File: src/rtl/fetch_unit.sv
`default_nettype none
// ============================================================================
// Module   : fetch_unit
// Purpose  : PC owner issuing single-outstanding imem reads, with a
//            {pc,instr} FIFO toward decode and branch-redirect flush.
// Revision : 1.0
// ============================================================================
module fetch_unit #(
  parameter logic [63:0] RESET_PC  = 64'h0,
  parameter int          BUF_DEPTH = 2
) (
  input  logic        clk,
  input  logic        rst_n,
  output logic        imem_req,
  output logic [63:0] imem_addr,
  input  logic        imem_ready,
  input  logic        imem_rvalid,
  input  logic [31:0] imem_rdata,
  input  logic        redirect_valid,
  input  logic [63:0] redirect_pc,
  output logic        id_valid,
  input  logic        id_ready,
  output logic [31:0] id_instr,
  output logic [63:0] id_pc
);

  localparam int               PTR_W      = (BUF_DEPTH > 1) ? $clog2(BUF_DEPTH) : 1;
  localparam int               CNT_W      = $clog2(BUF_DEPTH + 1);
  localparam logic [CNT_W-1:0] C_DEPTH    = CNT_W'(BUF_DEPTH);
  localparam logic [PTR_W-1:0] C_PTR_LAST = PTR_W'(BUF_DEPTH - 1);
  localparam logic [CNT_W-1:0] C_CNT_ONE  = CNT_W'(1);

  typedef enum logic [1:0] {
    S_IDLE  = 2'd0,
    S_FETCH = 2'd1,
    S_WAIT  = 2'd2,
    S_DROP  = 2'd3
  } state_t;

  state_t           r_state;
  state_t           w_state_next;
  logic [63:0]      r_pc;
  logic [63:0]      w_pc_next;
  logic [63:0]      r_req_pc;
  logic [63:0]      w_redir_pc;
  logic             w_accept;
  logic             w_push;
  logic             w_pop;
  logic [PTR_W-1:0] r_rd_ptr;
  logic [PTR_W-1:0] r_wr_ptr;
  logic [CNT_W-1:0] r_count;
  logic [63:0]      r_fifo_pc    [BUF_DEPTH];
  logic [31:0]      r_fifo_instr [BUF_DEPTH];

  function automatic logic [PTR_W-1:0] f_ptr_inc(input logic [PTR_W-1:0] p);
    return (p == C_PTR_LAST) ? '0 : p + PTR_W'(1);
  endfunction

  assign w_redir_pc = redirect_pc & ~64'h3;
  // Space test uses the registered count, so a same-cycle pop never frees a slot early.
  assign imem_req   = (r_state == S_FETCH) && (r_count < C_DEPTH);
  assign imem_addr  = r_pc;
  assign w_accept   = imem_req & imem_ready;
  assign id_valid   = (r_count != '0);
  assign w_pop      = id_valid & id_ready;
  assign id_pc      = id_valid ? r_fifo_pc[r_rd_ptr]    : 64'h0;
  assign id_instr   = id_valid ? r_fifo_instr[r_rd_ptr] : 32'h0;

  always_comb begin
    w_state_next = r_state;
    w_pc_next    = r_pc;
    w_push       = 1'b0;
    case (r_state)
      S_IDLE: w_state_next = S_FETCH;
      S_FETCH: begin
        if (redirect_valid) begin
          w_pc_next = w_redir_pc;
          if (w_accept) w_state_next = S_DROP;
        end else if (w_accept) begin
          w_pc_next    = r_pc + 64'd4;
          w_state_next = S_WAIT;
        end
      end
      S_WAIT: begin
        if (imem_rvalid) begin
          w_state_next = S_FETCH;
          if (redirect_valid) w_pc_next = w_redir_pc;
          else                w_push    = 1'b1;
        end else if (redirect_valid) begin
          w_pc_next    = w_redir_pc;
          w_state_next = S_DROP;
        end
      end
      S_DROP: begin
        if (redirect_valid) w_pc_next    = w_redir_pc;
        if (imem_rvalid)    w_state_next = S_FETCH;
      end
      default: w_state_next = S_IDLE;
    endcase
  end

  always_ff @(posedge clk or negedge rst_n) begin
    if (!rst_n) begin
      r_state  <= S_IDLE;
      r_pc     <= RESET_PC & ~64'h3;
      r_req_pc <= 64'h0;
    end else begin
      r_state <= w_state_next;
      r_pc    <= w_pc_next;
      if (w_accept) r_req_pc <= r_pc;
    end
  end

  always_ff @(posedge clk or negedge rst_n) begin
    if (!rst_n) begin
      r_rd_ptr <= '0;
      r_wr_ptr <= '0;
      r_count  <= '0;
    end else if (redirect_valid) begin
      r_rd_ptr <= '0;
      r_wr_ptr <= '0;
      r_count  <= '0;
    end else begin
      if (w_push) r_wr_ptr <= f_ptr_inc(r_wr_ptr);
      if (w_pop)  r_rd_ptr <= f_ptr_inc(r_rd_ptr);
      case ({w_push, w_pop})
        2'b10:   r_count <= r_count + C_CNT_ONE;
        2'b01:   r_count <= r_count - C_CNT_ONE;
        default: r_count <= r_count;
      endcase
    end
  end

  // Payload storage needs no reset; validity is tracked solely by r_count.
  always_ff @(posedge clk) begin
    if (w_push) begin
      r_fifo_pc[r_wr_ptr]    <= r_req_pc;
      r_fifo_instr[r_wr_ptr] <= imem_rdata;
    end
  end

endmodule
`default_nettype wire

File: config.mk
export PLATFORM = ihp-sg13g2
export DESIGN_NAME = fetch_unit
export DESIGN_NICKNAME = d
export VERILOG_FILES = /design/src/rtl/fetch_unit.sv
export SDC_FILE = /design/constraint.sdc
export NUM_CORES = 1
export LEC_CHECK = 0
export BUFFER_PORTS_ARGS = -buffer_cell sg13g2_buf_1
export CORE_ASPECT_RATIO = 1.5
export CORE_MARGIN = 24
export CORE_UTILIZATION = 35
export DETAILED_ROUTE_END_ITERATION = 7
export PLACE_DENSITY = 0.53
export SYNTH_ARGS = -nofsm -noshare
export SYNTH_HDL_FRONTEND = slang
export SYNTH_SLANG_ARGS = --single-unit
File: constraint.sdc
create_clock -name clk -period 2.5 [get_ports clk]
set_input_delay 0.25 -clock clk [delete_from_list [all_inputs] [get_ports clk]]
set_output_delay 0.25 -clock clk [all_outputs]
set_load 0.01 [all_outputs]
Word level (Yosys, flattened, before mapping)
Memories as Yosys holds them, arrays and structs flattened.
Cells that the tools add are included.
{ "totals": {"regBits": 134, "ram_bits": 192, "inputBits": 102, "out_inout_bits": 162, "word_cells": 62, "mem_count": 2} }
{ "op_classes": {"add_sub_neg": 5, "order_cmp": 1, "eq_ne": 10, "n_mux": 26, "bitwise": 2, "n_reduce_logical": 10} }
{ "mem_list": {"columns": ["name", "depth", "width", "read_ports", "rd_ports_with_merged_regs", "wr", "line", "source"], "rows": [
  ["r_fifo_pc", 2, 64, 1, 0, 1, "52", "logic [63:0] r_fifo_pc [BUF_DEPTH];"],
  ["r_fifo_instr", 2, 32, 1, 0, 1, "53", "logic [31:0] r_fifo_instr [BUF_DEPTH];"]
]} }
{ "ops": {"columns": ["op", "n"], "rows": [
  ["$mux 64", 4],
  ["$pmux 64 s2", 1],
  ["$add 64x3->64 const B", 1],
  ["$mux 32", 1],
  ["$mux 2", 7],
  ["$mux 1", 11],
  ["$pmux 2 s4", 1],
  ["$reduce_bool 2->1", 4],
  ["$eq 2x2->1 const B", 3],
  ["$ne 3x3->1 const B", 2],
  ["$reduce_and 3->1", 2],
  ["$eq 2x1->1 const B", 2],
  ["$ne 2x2->1 const B", 2],
  ["$pmux 2 s2", 1],
  ["$reduce_bool 3->1", 1],
  ["$add 1x1->1 const B", 2],
  ["$add 2x1->2 const B", 1],
  ["$and 1x1->1", 2],
  ["$logic_not 2->1", 1],
  ["$lt 2x2->1 const B", 1],
  ["$ne 2x1->1 const B", 1],
  ["$reduce_or 2->1", 1],
  ["$sub 2x1->2 const B", 1],
  ["$logic_and 1x1->1", 1]
]} }

Longest topological paths before layout
{ "logic_depth": {"ltp_word": 6, "ltp_mapped": 9, "depth_no_buf": 5} }

Least setup slack after synthesis
Ideal clock, no wire load.
{ "synth_path": {"kind": "flip-flop to flip-flop", "startpoint": "register r_pc[28], in the netlist imem_addr[28]", "endpoint": "register r_pc[58], in the netlist imem_addr[58]", "setup_time_ns": 0.118, "arrival_time_ns": 1.282, "required_time_ns": 2.382, "path_slack_ns": 1.101, "path_stages_with_launch": 10, "n_path_buf": 4, "period_less_slack_ns": 1.399, "cell_sequence": "dfrbpq_1 -> buf_8 -> nand4_1 -> buf_4 -> or4_2 -> buf_2 -> or2_1 -> buf_1 -> or4_1 -> and4_1"} }
{ "synth_via": {"elab_chain_len": 4} }
{ "synth_lines": {"columns": ["item", "line", "source"], "rows": [
  ["start: declaration", "42", "logic [63:0] r_pc;"],
  ["start signal: assignment", "105", "r_pc <= RESET_PC & ~64'h3;"],
  ["start signal: assignment", "109", "r_pc <= w_pc_next;"],
  ["$add 64x3->64", "80", "w_pc_next = r_pc + 64'd4;"],
  ["$mux 64", "79", "end else if (w_accept) begin"],
  ["$mux 64", "76", "if (redirect_valid) begin"],
  ["$pmux 64 s2", "73", "case (r_state)"]
]} }
No other way between the ends. The select of a mux whose other input is x is not followed.
A chain may end at the register's enable or synchronous reset.

Final worst setup path
{ "layout_path": {"startpoint": "register r_pc[11], in the netlist imem_addr[11]", "endpoint": "register r_pc[29], in the netlist imem_addr[29]"} }
The elaborated chain is that of the path after synthesis.

==> summary.md <==
| Metric | Value |
|---|---|
| Status | complete, no violations |
| Peak supply drop | 11,420 uV |
| Crit start category | flip-flop |
| Postcts setup bufs | 0 |
| TAP cells | 0 |
| Arr. time, crit path | 2.21 ns |
| Post-layout min period | 2.081 ns |
| TritonRoute pass-1 iters | 5 |
| H-tree depth | 3 |
| Post-route setup TNS | 0 ns |
| Placed cell count | 2,043 |
| Post-synthesis sequential area ratio | 0.5333 |
| Primary FF master, synth | dfrbpq_1 |
| Slew HR | 0.7660 |
| First-pass GRT wire length | between 100 and 150 mm |
| Post-Syn Area | 29,210 um2 |
| Pwr dens | approximately 470 nW/um2 |
| Die height | 401.8 um |
| Worst EP required | between 2 and 3 ns |
| CTS tree | built |
| Finished Cell Area | 34,590 um2 |
| Synthesized flop and latch total | 318 |
| Hpwl dp | 57.77 mm |
| Power, Total | 16.30 mW |
| Worst-Margin Slew | 0.5868 ns |
| Leak | 3133 nW |
| Max Freq | 480.6 MHz |
| # setup viols final | 0 |
| DR iter-0 viols | 621 |
| Max Fanout on Critical Path | 8 |
| Reg area | 15,580 um2 |
| Net Sw Power | 3.539 mW |
| NumNets Final | 2,196 |
| Max Slew Vio Count | 0 |
| Pins over their fanout limit | 0 |
| Largest net degree at the start of global routing | 9 |
| Mean number of vias per cell | 6.160 |
| Port Buf Inserts | 257 |
| DRT antenna net count | 0 |
| GP Congestion | between 0.5 and 0.6 |
| Max-cap violations | 0 |
| Simple-Gate Fraction of Synth Area | 0.1817 |
| Gate power share | 0.135 |
| CTS Hold Bufs | 0 |
| Cts bufs inserted | 49 |
| Sequential share of power | 0.596 |
| CTS max path bufs | 3 |
| I/O Pins | 264 |
| Routed WL | 72.10 mm |
| Area after DPL | 32,360 um2 |
| Via count of the first global-routing pass | 13,620 |
| CP Capture Type | flip-flop |
| Non-filler cells, final | approximately 2,100 |
| Die span in x | 283.9 um |
| Mux contribution to synthesized area | 0.1454 |
| Synth cell types | 38 |
| Post-route clock period utilization | 0.8323 |
| Worst-Skew Late Latency | 0.27 ns |
| Compound-cell area share of the yosys netlist | 0.07987 |
| Vias | between 10,000 and 15,000 |
| Overall Global Routing Usage | 0.08179 |
| Initial antenna violation count | 1 |
| Final number of hold-violating endpoints | 0 |
| Area Overhead vs Synth | 18.41% |
| Internal power | 12.76 mW |
| Antenna cell count | 0 |
| Hold WS | 0.1554 ns |
| DRC Markers | 0 |
| Cell Rows | 92 |
| Initial core utilization | 0.3564 |
| Clock-pin slew on the worst setup and hold paths | 0.03 ns |
| Remaining Overflow, GRT | 0 |
| Yosys warnings | 1 |
| Xor-xnor portion of the synthesized cell area | 0.001491 |
| Synthesized instance count | approximately 1,600 |
| Worst Skew | approximately 0.0063 ns |
| RSZ-0062 raised after global routing | false |
| Average size of a mapped cell | 18.69 um2 |
| Die area | 114,100 um2 |
| Min-Delay Path Class | input pin to flip-flop |
| Root Driver | buf_16 |
| Largest family of logic cells by synthesized area | simple AND/OR/NAND/NOR gates |
| CORE AREA | 81,960 um2 |
| CTS resizes | 0 |
| DR WL/cell | 34.45 um |
| CP Class | flip-flop to flip-flop |
| Switch share | 0.2171 |
| Sink Count | approximately 320 |
| Fillers | 4,984 |
| Clock group share of total power | 0.269 |
| Share of cells above drive strength 1 | 0.03870 |
| Multi-input logic area | 11,930 um2 |
[synth_stat cells (9+ instances only)]
| cell type | count | area (um2) |
|---|---|---|
| a221oi_1 | 20 | 290.3 |
| mux2_1 | 233 | 4228 |
| nor4_1 | 21 | 228.6 |
| nand2_1 | 155 | 1125 |
| and2_1 | 19 | 172.4 |
| dfrbpq_1 | 318 | 15580 |
| nand3_1 | 46 | 417.3 |
| nor3_1 | 32 | 290.3 |
| a22oi_1 | 9 | 97.64 |
| or2_1 | 13 | 117.9 |
| buf_4 | 11 | 159.7 |
| nand2b_1 | 117 | 1061 |
| nand4_1 | 50 | 544.3 |
| buf_8 | 14 | 330.2 |
| buf_1 | 102 | 740.3 |
| or3_1 | 17 | 215.9 |
| buf_2 | 37 | 335.7 |
| nor2_1 | 60 | 435.5 |
| and4_1 | 12 | 174.2 |
| inv_1 | 22 | 119.8 |
| o21ai_1 | 78 | 707.6 |
| and3_1 | 9 | 114.3 |
| a21oi_1 | 128 | 1161 |
[layer usage]
layer,vias to the layer above,routed length (um),global-route usage,part of all wire
Metal1,6591,-,-,-
Metal2,6041,35460,0.1901,0.49
Metal3,252,34710,0.1403,0.48
Metal4,8,1847,0.001387,0.026
Metal5,-,87,0,0.0012
[registers in the layout (all words and copies together) (netlist names)]
signal	cells
r_fifo_pc	124
r_fifo_instr	64
imem_addr	62
r_req_pc	62
r_count	2
r_state	2
r_rd_ptr	1
r_wr_ptr	1
[worst max-delay path, cell delays in order (launching register included)]
cell      delay (ns)
dfrbpq_1        0.31
nand4_1         0.36
nor2_1          0.36
nand4_1         0.53
or3_1           0.24
a221oi_1        0.13
[area by class of cell]
type                    count  area share
flip-flops and latches    318      0.4504
clock inverters             1   0.0002098
repair buffers            454     0.09641
inverters                  22    0.003462
tie cells                 192     0.04029
multi-input cells        1057      0.3450
clock buffers              49     0.06426
[through the flow]
step | worst slack (ns) | utilization
5_1_grt | 0.2702 | 0.4220
2_1_floorplan | 1.101 | -
3_3_place_gp | 0.4679 | 0.3948
4_1_cts | 0.4373 | 0.4220
6_report | 0.4191 | 0.4220
3_5_place_dp | 0.4490 | 0.3948
[cells in the final DEF (no fill, tap or decap), types with 12 or more instances in the layout]
master	count
nor4_1	21
tiehi	188
buf_1	438
mux2_1	233
nand3_1	46
and2_1	19
nor3_1	32
buf_16	49
a21oi_1	128
nand2_1	155
or3_1	17
nor2_1	60
o21ai_1	78
nand4_1	50
and4_1	12
nand2b_1	117
buf_2	14
inv_1	22
a221oi_1	20
or2_1	13
dfrbpq_1	318
[final timing paths]
| path | start | to | slack, ns | cells past startpoint |
|---|---|---|---|---|
| max | imem_addr[11] | imem_addr[29] | 0.42 | 5 |
| min | redirect_pc[2] | imem_addr[2] | 0.16 | 3 |
| min in group asynchronous | rst_n | r_req_pc[28] | 0.52 | 2 |
| min reg2reg | r_req_pc[30] | r_req_pc[30] | 0.29 | 2 |
| max reg2reg | imem_addr[11] | imem_addr[29] | 0.42 | 5 |
| max in group asynchronous | rst_n | r_req_pc[45] | 1.42 | 4 |
[power by group through the flow]
stage	sequential, mW	combinational, mW	clock, mW
2_1_floorplan	9.40	1.73	0
3_3_place_gp	9.73	2.18	0
3_5_place_dp	9.79	2.20	0
4_1_cts	9.74	2.22	4.46
5_1_grt	9.87	2.46	4.66
6_report	9.71	2.20	4.38
[kinds of logic (layout without fill, tap and decap cells)]
| logic type | after synthesis | count (layout) |
|---|---|---|
| AND/OR/NAND/NOR | 579 | 579 |
| flip-flops | 318 | 318 |
| AO/OA/AOI/OAI | 241 | 241 |
| multiplexers | 234 | 234 |
| buffers and inverters | 186 | 526 |
| XOR/XNOR | 3 | 3 |
| other | 2 | 192 |
Note: power is estimated with default switching activity, not from simulation.
